## config.mk

```make
export PLATFORM = ihp-sg13g2
export DESIGN_NAME = airi5c_lnormalizer
export DESIGN_NICKNAME = d
export VERILOG_FILES = /design/src/rtl/airi5c_lnormalizer.sv
export SDC_FILE = /design/constraint.sdc
export NUM_CORES = 1
export LEC_CHECK = 0
export BUFFER_PORTS_ARGS = -buffer_cell sg13g2_buf_4
export CAP_MARGIN = 20
export CORE_AREA = 22 22 154 157
export CTS_BUF_LIST = sg13g2_buf_2 sg13g2_buf_4 sg13g2_buf_8
export DETAILED_ROUTE_END_ITERATION = 8
export DIE_AREA = 0 0 176 179
export MAX_ROUTING_LAYER = Metal4
export PLACE_DENSITY_LB_ADDON = 0.15
export SLEW_MARGIN = 5
export SYNTH_ARGS = -nofsm -noshare
export SYNTH_HDL_FRONTEND = slang
export SYNTH_SLANG_ARGS = --single-unit
export TNS_END_PERCENT = 1
```

## constraint.sdc

```tcl
create_clock -name clk -period 5.4 [get_ports clk]
set_input_delay 0.81 -clock clk [delete_from_list [all_inputs] [get_ports clk]]
set_output_delay 0.81 -clock clk [all_outputs]
set_load 0.02 [all_outputs]
```

## src/rtl/airi5c_lnormalizer.sv

```systemverilog
// ---------------------------------------------------------------------------
// airi5c_lnormalizer
//
// Sequential left normalizer for the FPU datapath. Shifts a mantissa left
// until its MSB is set, but never further than a caller-supplied limit (the
// denormal exponent floor) or n. It reports the applied shift amount.
// One power-of-two stage is applied per clock, largest stage first. The
// greedy MSB-first order yields exactly min(lzc(in), limit, n).
//
// Optional feature macro: AIRI5C_LNORM_EARLY_EXIT_EN
//   When defined, a BUSY cycle finishes immediately if the value is already
//   normalized or the shift count has reached its cap. Latency is then
//   1..s cycles. When undefined, latency is a fixed s cycles.
//
// Ports
//   clk      in   1   rising-edge clock
//   n_reset  in   1   asynchronous active-low reset
//   kill     in   1   abort, return to IDLE, clear results (wins over load)
//   load     in   1   start; captures in and limit
//   in       in   n   value to normalize
//   limit    in   s   maximum permitted left shift
//   out      out  n   normalized value
//   shamt    out  s   applied left shift
//   zero     out  1   captured in was all zeros
//   ready    out  1   result valid level, held until next load/kill
// ---------------------------------------------------------------------------
module airi5c_lnormalizer #(
  parameter int n = 24,
  parameter int s = 5
) (
  input  logic         clk,
  input  logic         n_reset,
  input  logic         kill,
  input  logic         load,
  input  logic [n-1:0] in,
  input  logic [s-1:0] limit,
  output logic [n-1:0] out,
  output logic [s-1:0] shamt,
  output logic         zero,
  output logic         ready
);

  localparam int SW = (s > 1) ? $clog2(s) : 1;
  localparam logic [s:0]    N_EXT     = (s+1)'(n);
  localparam logic [s:0]    ONE_EXT   = (s+1)'(1);
  localparam logic [SW-1:0] STAGE_TOP = SW'(s-1);

  typedef enum logic [1:0] {IDLE, BUSY, DONE} state_e;

  state_e        state_q, state_d;
  logic [n-1:0]  val_q, val_d;
  logic [s-1:0]  cnt_q, cnt_d;
  logic [s-1:0]  lim_q, lim_d;
  logic [SW-1:0] stage_q, stage_d;
  logic [n-1:0]  out_q, out_d;
  logic [s-1:0]  shamt_q, shamt_d;
  logic          zero_q, zero_d;
  logic          ready_q, ready_d;

  // Stage datapath, all at s+1 bits so cnt+step cannot wrap.
  logic [s:0]   step;      // 2**stage
  logic [s:0]   take;      // min(2**stage, n): bits that must be zero to shift
  logic [s:0]   cap;       // min(lim, n)
  logic [s:0]   cnt_sum;
  logic         top_zero;
  logic         do_shift;
  logic [n-1:0] val_sh;
  logic [n-1:0] val_nx;
  logic [s-1:0] cnt_nx;

  always_comb begin
    step     = ONE_EXT << stage_q;
    take     = (step > N_EXT) ? N_EXT : step;
    cap      = ({1'b0, lim_q} > N_EXT) ? N_EXT : {1'b0, lim_q};
    cnt_sum  = {1'b0, cnt_q} + step;
    top_zero = ((val_q >> (N_EXT - take)) == '0);
    do_shift = top_zero && (cnt_sum <= cap);
    val_sh   = val_q << step;
    val_nx   = do_shift ? val_sh : val_q;
    cnt_nx   = do_shift ? cnt_sum[s-1:0] : cnt_q;
  end

  // NOTE: every signal assigned in this block gets a default first, so no
  // path leaves it unassigned and no latch is inferred.
  always_comb begin
    state_d = state_q;
    val_d   = val_q;
    cnt_d   = cnt_q;
    lim_d   = lim_q;
    stage_d = stage_q;
    out_d   = out_q;
    shamt_d = shamt_q;
    zero_d  = zero_q;
    ready_d = ready_q;

    if (kill) begin
      state_d = IDLE;
      ready_d = 1'b0;
      out_d   = '0;
      shamt_d = '0;
      zero_d  = 1'b0;
    end else if (load) begin
      // Restarts from any state; a result in flight is simply dropped.
      state_d = BUSY;
      val_d   = in;
      cnt_d   = '0;
      lim_d   = limit;
      zero_d  = (in == '0);
      stage_d = STAGE_TOP;
      ready_d = 1'b0;
    end else if (state_q == BUSY) begin
`ifdef AIRI5C_LNORM_EARLY_EXIT_EN
      if (val_q[n-1] || ({1'b0, cnt_q} == cap)) begin
        state_d = DONE;
        ready_d = 1'b1;
        out_d   = val_q;
        shamt_d = cnt_q;
      end else
`endif
      begin
        val_d = val_nx;
        cnt_d = cnt_nx;
        if (stage_q == '0) begin
          state_d = DONE;
          ready_d = 1'b1;
          out_d   = val_nx;
          shamt_d = cnt_nx;
        end else begin
          stage_d = stage_q - SW'(1);
        end
      end
    end
  end

  // NOTE: sequential state uses non-blocking assignments so every flop
  // samples the pre-edge values, independent of statement order.
  always_ff @(posedge clk or negedge n_reset) begin
    if (!n_reset) begin
      state_q <= IDLE;
      val_q   <= '0;
      cnt_q   <= '0;
      lim_q   <= '0;
      stage_q <= '0;
      out_q   <= '0;
      shamt_q <= '0;
      zero_q  <= 1'b0;
      ready_q <= 1'b0;
    end else begin
      state_q <= state_d;
      val_q   <= val_d;
      cnt_q   <= cnt_d;
      lim_q   <= lim_d;
      stage_q <= stage_d;
      out_q   <= out_d;
      shamt_q <= shamt_d;
      zero_q  <= zero_d;
      ready_q <= ready_d;
    end
  end

  assign out   = out_q;
  assign shamt = shamt_q;
  assign zero  = zero_q;
  assign ready = ready_q;

endmodule

```

==> run summary, run 1 <==
Placed Area: 9350 um^2
Post-synth top flop: dfrbpq_1
GRT Resource Usage Total: 14.0%
Int Pwr: 1.19 mW
Max Slew Vio Count: 0
Max Cap Viol: 0
Dominant cells by area after synthesis: dfrbpq_1 (40%), o21ai_1 (9.2%), nand2_1 (6.4%)
Nature of the critical path endpoint: flop
Delay-heaviest family, CP: compound AO/OA/AOI/OAI gates
Area delta synth->final: 15.3%
Crit path kind: reg2reg
Full die area: 31,500 um^2
Max clock buf depth: 2
Clk pwr share: 22.5%
WP data required: 5.61 ns
Number of max-fanout violations in the final report: 1
CP max FO: 8
Multiplexer share of the synthesized area: 5.85%
Vias in the first global route: 5,020
Top-area cell type share of the netlist area: 39.8%
Post-route setup TNS: 0 ns
H-tree Lvls: 4
Largest family of logic cells by synthesized area: compound AO/OA/AOI/OAI gates
Seq cells post-synth: 69
Register share of total power: 48.5%
GRT overflow: 0
DR iter-0 viols: 396
# IOs: 64
Final Hold Viols: 0
Final instance area: 9800 um^2
Compound-gate portion of the synthesized area: 23.3%
Post-CTS Hold Buffers: 0
Synthesized instance count: 591
Total CTS buffers: 17
Clock Latency Late Sink: 0.34 ns
CTS root buf: buf_4
Max-slew headroom: 85.4%
Syn. warnings: 1
Power Density: 175 nW/um^2
Avg WL per Cell: 33.0 um
Detailed-route via count: 4,914
First-pass GRT wire length: 35.1 mm
RSZ-0062 raised after global routing: no
DRC: 0
Crit-path max cell delay: 0.27 ns
Worst-path clk slew: 0.03 ns
Gate power share: 29.0%
Peak Freq: 382 MHz
Post-synth cell types: 33
Nets: 715
Port bufs: 63
Max stage delay cell, worst path: nand3_1
Hpwl dp: 17.8 mm
Drt total wl: 22.8 mm
Post-CTS setup buffers: 0
Outcome: finished, violations left
Worst Hold Launch: shamt[4]
Min Hold Slack: 0.284 ns
Worst-path cell chain: buf_1 -> buf_1 -> nor2_1 -> o21ai_1 -> nand4_1 -> a21o_1 -> o21ai_1 -> a21o_1 -> buf_1 -> nand3_1 -> buf_1 -> a21oi_1 -> o21ai_1
Die span in y: 179 um
Buf+Inv Stages, Crit Path: 4
Row cnt: 35
Most used cell, CP: buf_1
Startpoint types: flop
Peak supply drop: 5120 uV
Largest net degree at the start of global routing: 17
Post-layout minimum cycle time: 2.62 ns
Yosys top cell by area: dfrbpq_1
N_taps: 0
First-pass iteration count of the detailed router: 4
P_sw: 525 uW
CTS tree: built
Clock skew: 0.00813 ns
CTS Sinks: 69
HP Class: reg2reg
Die W: 176 um
Avg Cell Area, Syn: 14.4 um^2
Initial cell density of the core: 48.9%
Crit path DAT: 2.83 ns
XOR/XNOR Fraction of Synth Area: 1.37%
Post-cts sizing count: 0
Fraction of the mapped netlist area in simple logic gates: 21.7%
Worst slew pin tran: 0.367 ns
Antenna Nets Post-Route: 0
Post-Syn Nets: 624
Failing checks: fanout limit
Via/cell ratio: 7.11
Critical Path Start: stage_q[0]
Mapped Area: 8500 um^2
Layout cell share with drive strength beyond 1: 12.4%
Register area share after synthesis: 39.8%
Gpl congestion: 0.681
Core region area: 17,400 um^2
Switching share of power: 30.6%
Final period utilization: 48.5%
Leakage power: 524 nW
Initial antenna violation count: 0
RR Startpoint: stage_q[0]
Antenna diode count: 0
Endpoints failing setup: 0
[sequential cells by signal (all words and copies together) (netlist names)]
signal   cells
cnt_q        5
lim_q        5
out         24
shamt        5
stage_q      3
state_q      2
val_q       24
zero         1
[kinds of logic (layout without fill, tap and decap cells)]
kind of cell,count (synthesis),in the layout
buffers and inverters,82,182
muxes,23,23
DFF,69,69
AOI/OAI and AO/OA,193,193
and+or+nand+nor,216,216
xor gates and xnor gates,8,8
[power by group through the flow]
stage / Clock, mW / Sequential [mW] / Combinational (mW)
global placement: 0 / 0.835 / 0.475
global route: 0.414 / 0.837 / 0.536
CTS: 0.391 / 0.829 / 0.484
detailed placement: 0 / 0.836 / 0.481
finish: 0.386 / 0.832 / 0.496
floorplan: 0 / 0.804 / 0.371
[cells in the final DEF, fill, tap and decap left out, drive strengths merged, types with 19 or more instances in the layout]
| master | count |
|---|---|
| buf | 145 |
| a21oi | 35 |
| nand2 | 76 |
| nor2 | 37 |
| inv | 37 |
| mux2 | 19 |
| dfrbpq | 69 |
| o21ai | 86 |
| nand3 | 29 |
| a22oi | 31 |
| a21o | 25 |
[routing by layer]
layer / vias to the layer above / wire (um) / share of wire, % / GRT usage, %
Metal1: 2346 / - / - / -
Metal2: 2326 / 10000 / 44 / 23.9
Metal3: 242 / 11200 / 49 / 16.6
Metal4: 0 / 1580 / 6.9 / 0.562
Metal5: - / 0 / 0 / -
[stage by stage]
stage | std cells | setup slack, ns | util (%) | power (mW)
floorplan | 591 | 3.66 | - | 1.17
global placement | 663 | 2.91 | 53.7 | 1.31
detailed placement | 663 | 2.83 | 53.7 | 1.32
CTS | 691 | 2.83 | 56.3 | 1.70
global route | 691 | 2.58 | 56.3 | 1.79
finish | 691 | 2.78 | 56.3 | 1.71
[path summary, 6_finish.rpt]
path / cells past startpoint / endpoint / slack (ns)
setup / recovery: 13 / val_q[3] / 2.78
min in group asynchronous: 1 / zero / 0.69
hold reg to reg: 2 / shamt[4] / 0.28
max in group asynchronous: 4 / out[13] / 3.99
hold / removal: 2 / shamt[4] / 0.28
setup reg to reg: 13 / val_q[3] / 2.78
[cell type report]
class / instances / area, um^2
Clock buffer: 17 / 392
Clock inverter: 11 / 59.9
Fill cell: 1007 / 7600
Inverter: 26 / 143
Multi-Input combinational cell: 440 / 4440
Sequential cell: 69 / 3380
Timing Repair Buffer: 128 / 1390
[worst min-delay path, cell delays in order (launching register included)]
cell      delay (ns)
dfrbpq_1        0.18
nand2_1         0.03
nand2_1         0.04
[cell usage after synthesis, types with 2 or more instances]
library cell	instances
buf_1	38
nor3_1	17
buf_4	8
or2_1	5
a21oi_1	35
nor2_2	2
inv_1	25
mux4_1	4
or3_1	3
a221oi_1	16
nor2b_1	7
buf_8	4
nor2_1	35
mux2_1	19
nand2_1	75
and3_1	2
nand2b_1	13
dfrbpq_1	69
a22oi_1	31
nor4_1	12
nand4_1	6
and2_1	6
nand3_1	29
a21o_1	25
o21ai_1	86
buf_2	6
xnor2_1	7
(Power assumes the default switching activity.)
==> inputs of run 2 (changes only) <==
- clock period: 5.4 -> 2.3 ns (I/O delays scaled with it)
==> run 2 against run 1 <==
Net effect: register-to-register slack lost 2.6 ns; die area is the same; worst hold slack lost 0.13 ns; sequential share of layout area shrank 0.47 points; sequential cell count is the same; the flow still finishes with violations (fanout limit); fmax grew 23%; global-route usage shrank 0.071 points; clock skew grew 0.00068 ns; non-clock buffer count grew 16; cell area grew 1.4%; critical path depth shrank 1; clock power grew 140%.
==> run summary, run 2 (synthesis results as in run 1) <==
Peak Freq: 470 MHz (+23%)
DR iter-0 viols: 394 (-0.51%)
Max stage delay cell, worst path: dfrbpq_1
Int Pwr: 2.81 mW (+140%)
Nature of the critical path endpoint: flop
Antenna diode count: 0 (unchanged)
Post-cts sizing count: 0 (unchanged)
Crit-path max cell delay: 0.23 ns (-0.04 ns)
Post-layout minimum cycle time: 2.13 ns (-0.494 ns)
Nets: 731 (+2.2%)
WP data required: 2.51 ns (-3.10 ns)
Startpoint types: flop
Largest net degree at the start of global routing: 17 (unchanged)
Delay-heaviest family, CP: buffers and inverters
Leakage power: 517 nW (-1.3%)
Power Density: 408 nW/um^2 (+130%)
Endpoints failing setup: 0 (unchanged)
Detailed-route via count: 5,045 (+2.7%)
Antenna Nets Post-Route: 0 (unchanged)
Post-CTS Hold Buffers: 0 (unchanged)
Final Hold Viols: 0 (unchanged)
First-pass GRT wire length: 35.0 mm (-0.41%)
Max Slew Vio Count: 0 (unchanged)
Gpl congestion: 0.652 (-4.3%)
CTS root buf: buf_4
CTS tree: built
Worst slew pin tran: 0.446 ns (+0.0790 ns)
Initial antenna violation count: 0 (unchanged)
CP max FO: 8 (unchanged)
Metal2 Routed Length: 10.1 mm (+0.47%)
Core region area: 17,400 um^2 (unchanged)
Switching share of power: 30.7% (+0.11 points)
Max Cap Viol: 0 (unchanged)
Drt total wl: 22.9 mm (+0.51%)
Clock skew: 0.00881 ns (+0.000681 ns)
Total CTS buffers: 17 (unchanged)
P_sw: 1.25 mW (+140%)
N_taps: 0 (unchanged)
CTS Sinks: 69 (unchanged)
Row cnt: 35 (unchanged)
Number of max-fanout violations in the final report: 1 (unchanged)
Max-slew headroom: 82.2% (-3.2 points)
Port bufs: 63 (unchanged)
Commonest non-fill, non-tap cell in the layout: o21ai_1
First-pass iteration count of the detailed router: 4 (unchanged)
Area delta synth->final: 16.8%
Outcome: finished, violations left
Register share of total power: 48.1% (-0.4 points)
Max clock buf depth: 2 (unchanged)
DRC: 0 (unchanged)
Peak supply drop: 6220 uV (+21%)
Worst-path cell chain: buf_1 -> nor2b_1 -> nand2_1 -> xnor2_1 -> xor2_1 -> and3_1 -> a21oi_1 -> nor2_2 -> buf_1 -> buf_1 -> a21o_1 -> o21ai_1
Crit path kind: reg2reg
Commonest non-fill, non-tap cells in the layout: o21ai_1 (86), buf_1 (77), nand2_1 (75), dfrbpq_1 (69), buf_4 (66)
Failing checks: fanout limit
Gate power share: 29.4% (+0.4 points)
Post-CTS setup buffers: 0 (unchanged)
# IOs: 64 (unchanged)
Avg WL per Cell: 32.4 um (-1.8%)
Number of fill cells: 1,004 (-0.30%)
Top Layer Used: Metal4
Most used cell, CP: buf_1
Vias in the first global route: 5,021 (+0.020%)
Metal4 wire len: 1.63 mm (+3.2%)
Metal3 wire length: 11.2 mm (+0.16%)
Clock Latency Late Sink: 0.34 ns (about the same)
HP Class: in2reg
Buf+Inv Stages, Crit Path: 3 (-1)
Full die area: 31,500 um^2 (unchanged)
Post-route setup TNS: 0 ns (unchanged)
Initial cell density of the core: 48.9% (unchanged)
Layout cell share with drive strength beyond 1: 12.7% (+0.28 points)
Final period utilization: 92.4% (+44 points)
Worst-path clk slew: 0.03 ns (about the same)
Via/cell ratio: 7.14 (+0.34%)
GRT Resource Usage Total: 13.9% (-0.071 points)
Clk pwr share: 22.6% (about the same)
RSZ-0062 raised after global routing: no
Die W: 176 um (unchanged)
Crit path DAT: 2.34 ns (-0.49 ns)
Die span in y: 179 um (unchanged)
Hpwl dp: 18.2 mm (+2.0%)
H-tree Lvls: 4 (unchanged)
GRT overflow: 0 (unchanged)
Final Util: 57.1% (+0.77 points)
==> run 2: cell count changes in the layout (fill, tap and decap cells not counted), sizes merged <==
cell  change
buf      +16
==> run 2: area by class of cell <==
class                   count  area, um^2  share of cell area [%]
clock buffers              17         392                    3.94
flip-flops and latches     69        3380                    34.0
clock inverters            11        59.9                   0.603
multi-input cells         440        4440                    44.7
inverters                  26         143                    1.44
repair buffers            144        1520                    15.3
==> run 2: power groups by stage <==
stage / Combinational [mW] / Clock [mW] / Sequential, mW
floorplan: 0.870 / 0 / 1.89
global placement: 1.15 / 0 / 1.96
detailed placement: 1.15 / 0 / 1.96
CTS: 1.16 / 0.930 / 1.94
global route: 1.28 / 0.977 / 1.96
finish: 1.19 / 0.916 / 1.95
==> run 2: worst register-to-register path, stage by stage (launching register included) <==
cell      delay, ns
dfrbpq_1       0.23
buf_1          0.18
nor2b_1        0.16
nand2_1        0.11
xnor2_1        0.15
xor2_1         0.17
and3_1         0.16
a21oi_1        0.11
nor2_2         0.13
buf_1          0.22
buf_1          0.21
a21o_1         0.15
o21ai_1        0.06
==> run 2: per-stage QoR <==
stage | total power, mW | cells | hold slack, ns | cell area, um^2 | worst slack, ns
2_1_floorplan | 2.76 | 591 | 0.275 | 8500 | 0.579
3_3_place_gp | 3.11 | 679 | 0.275 | 9480 | 0.343
3_5_place_dp | 3.11 | 679 | 0.280 | 9480 | 0.265
4_1_cts | 4.03 | 707 | 0.143 | 9940 | 0.253
5_1_grt | 4.22 | 707 | 0.139 | 9940 | 0.0137
6_report | 4.06 | 707 | 0.159 | 9940 | 0.174
==> run 2: worst paths after layout <==
kind                       startpoint          to  slack (ns)  cells after the start
setup / recovery           stage_q[1]   val_q[11]        0.17                     12
hold / removal                   kill  state_q[0]        0.16                      2
setup reg to reg           stage_q[1]   val_q[11]        0.17                     12
hold reg to reg               out[19]     out[19]        0.28                      2
max in group asynchronous     n_reset    lim_q[4]        1.38                      4
min in group asynchronous     n_reset      out[6]        0.21                      1
==> run 2: metal layers <==
layer	up-vias	track usage, %
Metal5	-	-
Metal3	250	16.9
Metal4	0	0.384
Metal2	2408	23.5
Metal1	2387	-
==> inputs of run 3 (changes only) <==
- CTS_CLUSTER_SIZE: not set -> 6
- SETUP_SLACK_MARGIN: not set -> 0.4
==> run 3 against run 2 <==
Net effect: the flow still finishes with violations (fanout limit); worst hold slack better by 0.0032 ns; first-iteration DRC count is 4.3% higher; sequential share of layout area fell by 1.0 points; global-route usage hardly changed; clock-buffer cell count unchanged; largest power group unchanged.
==> run summary, run 3 (synthesis results as in run 1) <==
Top Layer Used: Metal4
Placed cells: 679 (unchanged)
Crit path DAT: 2.10 ns (-0.24 ns)
DR iter-0 viols: 411 (+4.3%)
Nature of the critical path endpoint: flop
Final period utilization: 83.0% (-9.4 points)
Worst Hold Launch: kill
Clock skew: 0.00805 ns (-0.000756 ns)
Initial antenna violation count: 0 (unchanged)
WP data required: 2.49 ns (-0.02 ns)
CP max FO: 6 (-2)
CTS root buf: buf_4
First-pass iteration count of the detailed router: 4 (unchanged)
Die W: 176 um (unchanged)
Cell Count, Final, Fillers Out: 729 (+3.1%)
Max-slew headroom: 82.3% (+0.10 points)
Layout cell share with drive strength beyond 1: 18.1% (+5.4 points)
Peak supply drop: 6000 uV (-3.5%)
Commonest non-fill, non-tap cells in the layout: o21ai_1 (86), buf_1 (79), nand2_1 (74), buf_4 (74), dfrbpq_1 (61)
Drt total wl: 23.2 mm (+1.4%)
# IOs: 64 (unchanged)
Endpoints failing setup: 0 (unchanged)
Avg WL per Cell: 31.9 um (-1.7%)
GRT Resource Usage Total: 13.9% (+0.022 points)
Post-layout minimum cycle time: 1.91 ns (-0.217 ns)
Number of fill cells: 979 (-2.5%)
Power Density: 405 nW/um^2 (-0.92%)
Antenna diode count: 0 (unchanged)
N_taps: 0 (unchanged)
Row cnt: 35 (unchanged)
H-tree Lvls: 4 (unchanged)
Gpl congestion: 0.652 (unchanged)
Die span in y: 179 um (unchanged)
DRC: 0 (unchanged)
First-pass GRT wire length: 35.0 mm (+0.23%)
RR Startpoint: stage_q[1]
RSZ-0062 raised after global routing: yes
Initial cell density of the core: 48.9% (unchanged)
Outcome: finished, violations left
Worst slew pin tran: 0.443 ns (-0.00256 ns)
Failing checks: fanout limit
Largest net degree at the start of global routing: 17 (unchanged)
Max Slew Vio Count: 0 (unchanged)
HP Class: in2reg
Metal2 Routed Length: 10.5 mm (+4.3%)
Critical Path Start: stage_q[1]
Vias in the first global route: 5,025 (+0.080%)
Metal3 wire length: 11.2 mm (+0.38%)
Hpwl dp: 18.2 mm (unchanged)
GRT overflow: 0 (unchanged)
Leakage power: 501 nW (-3.1%)
Max clock buf depth: 2 (unchanged)
Worst-path clk slew: 0.04 ns (about the same)
Nets: 753 (+3.0%)
Crit path kind: reg2reg
Area delta synth->final: 21.1%
Max Cap Viol: 0 (unchanged)
Clock Latency Late Sink: 0.34 ns (about the same)
Commonest non-fill, non-tap cell in the layout: o21ai_1
Via/cell ratio: 6.93 (-2.9%)
Final Hold Viols: 0 (unchanged)
Post-route setup TNS: 0 ns (unchanged)
Peak Freq: 524 MHz (+11%)
Antenna Nets Post-Route: 0 (unchanged)
Metal4 wire len: 1.47 mm (-10%)
Port bufs: 63 (unchanged)
CTS Sinks: 69 (unchanged)
Startpoint types: flop
Detailed-route via count: 5,053 (+0.16%)
Total CTS buffers: 17 (unchanged)
Number of max-fanout violations in the final report: 1 (unchanged)
Core region area: 17,400 um^2 (unchanged)
Full die area: 31,500 um^2 (unchanged)
CTS tree: built
-- run 3: final timing paths --
path,end,slack [ns],depth (start not counted)
setup / recovery,out[5],0.39,12
setup reg to reg,out[5],0.39,12
max in group asynchronous,lim_q[4],1.38,4
hold reg to reg,out[22],0.28,2
hold / removal,state_q[0],0.16,2
min in group asynchronous,out[6],0.21,1
-- run 3: final cells by class --
cell class	count	area (um^2)	area share [%]
Timing Repair Buffer	166	1800	17.5
Clock inverter	11	59.9	0.582
Multi-Input combinational cell	440	4500	43.7
Inverter	26	143	1.39
Clock buffer	17	392	3.81
Sequential cell	69	3390	33.0
-- run 3: stage by stage --
step,cell area [um^2],setup WS [ns],power [mW],hold slack [ns],util [%]
after floorplan,8500,0.579,2.76,0.275,-
after global placement,9480,0.343,3.11,0.275,54.5
after detailed placement,9480,0.265,3.11,0.280,54.5
after CTS,9990,0.387,4.05,0.143,57.4
after global routing,10300,0.296,4.33,0.139,59.2
final,10300,0.391,4.16,0.162,59.2
-- run 3: report_power, final --
part | switching [mW] | internal (mW)
Clock | 0.377 | 0.538
Sequential | 0.146 | 1.81
Combinational | 0.754 | 0.536
-- run 3: metal layers --
| layer | GRT usage, % | vias up |
|---|---|---|
| Metal5 | - | - |
| Metal4 | 0.384 | 0 |
| Metal3 | 16.9 | 231 |
| Metal2 | 23.5 | 2393 |
| Metal1 | - | 2429 |
-- run 3: repair_timing --
action                                  4_1_cts  5_1_grt
pin swaps                                     5       22
setup buffers                                 2       20
cloned                                        0        0
endpoints found under the setup margin       48       55
gates resized for setup                      14       35
hold buffers                                  0        0
-- run 3: critical path, cell delays in order (launching register included) --
cell,delay [ns]
dfrbpq_2,0.22
or2_1,0.14
o21ai_1,0.13
nand4_1,0.20
buf_1,0.11
a21oi_1,0.08
o21ai_1,0.13
a21o_1,0.18
buf_4,0.11
nor4_1,0.18
a221oi_1,0.07
buf_2,0.12
o21ai_1,0.11
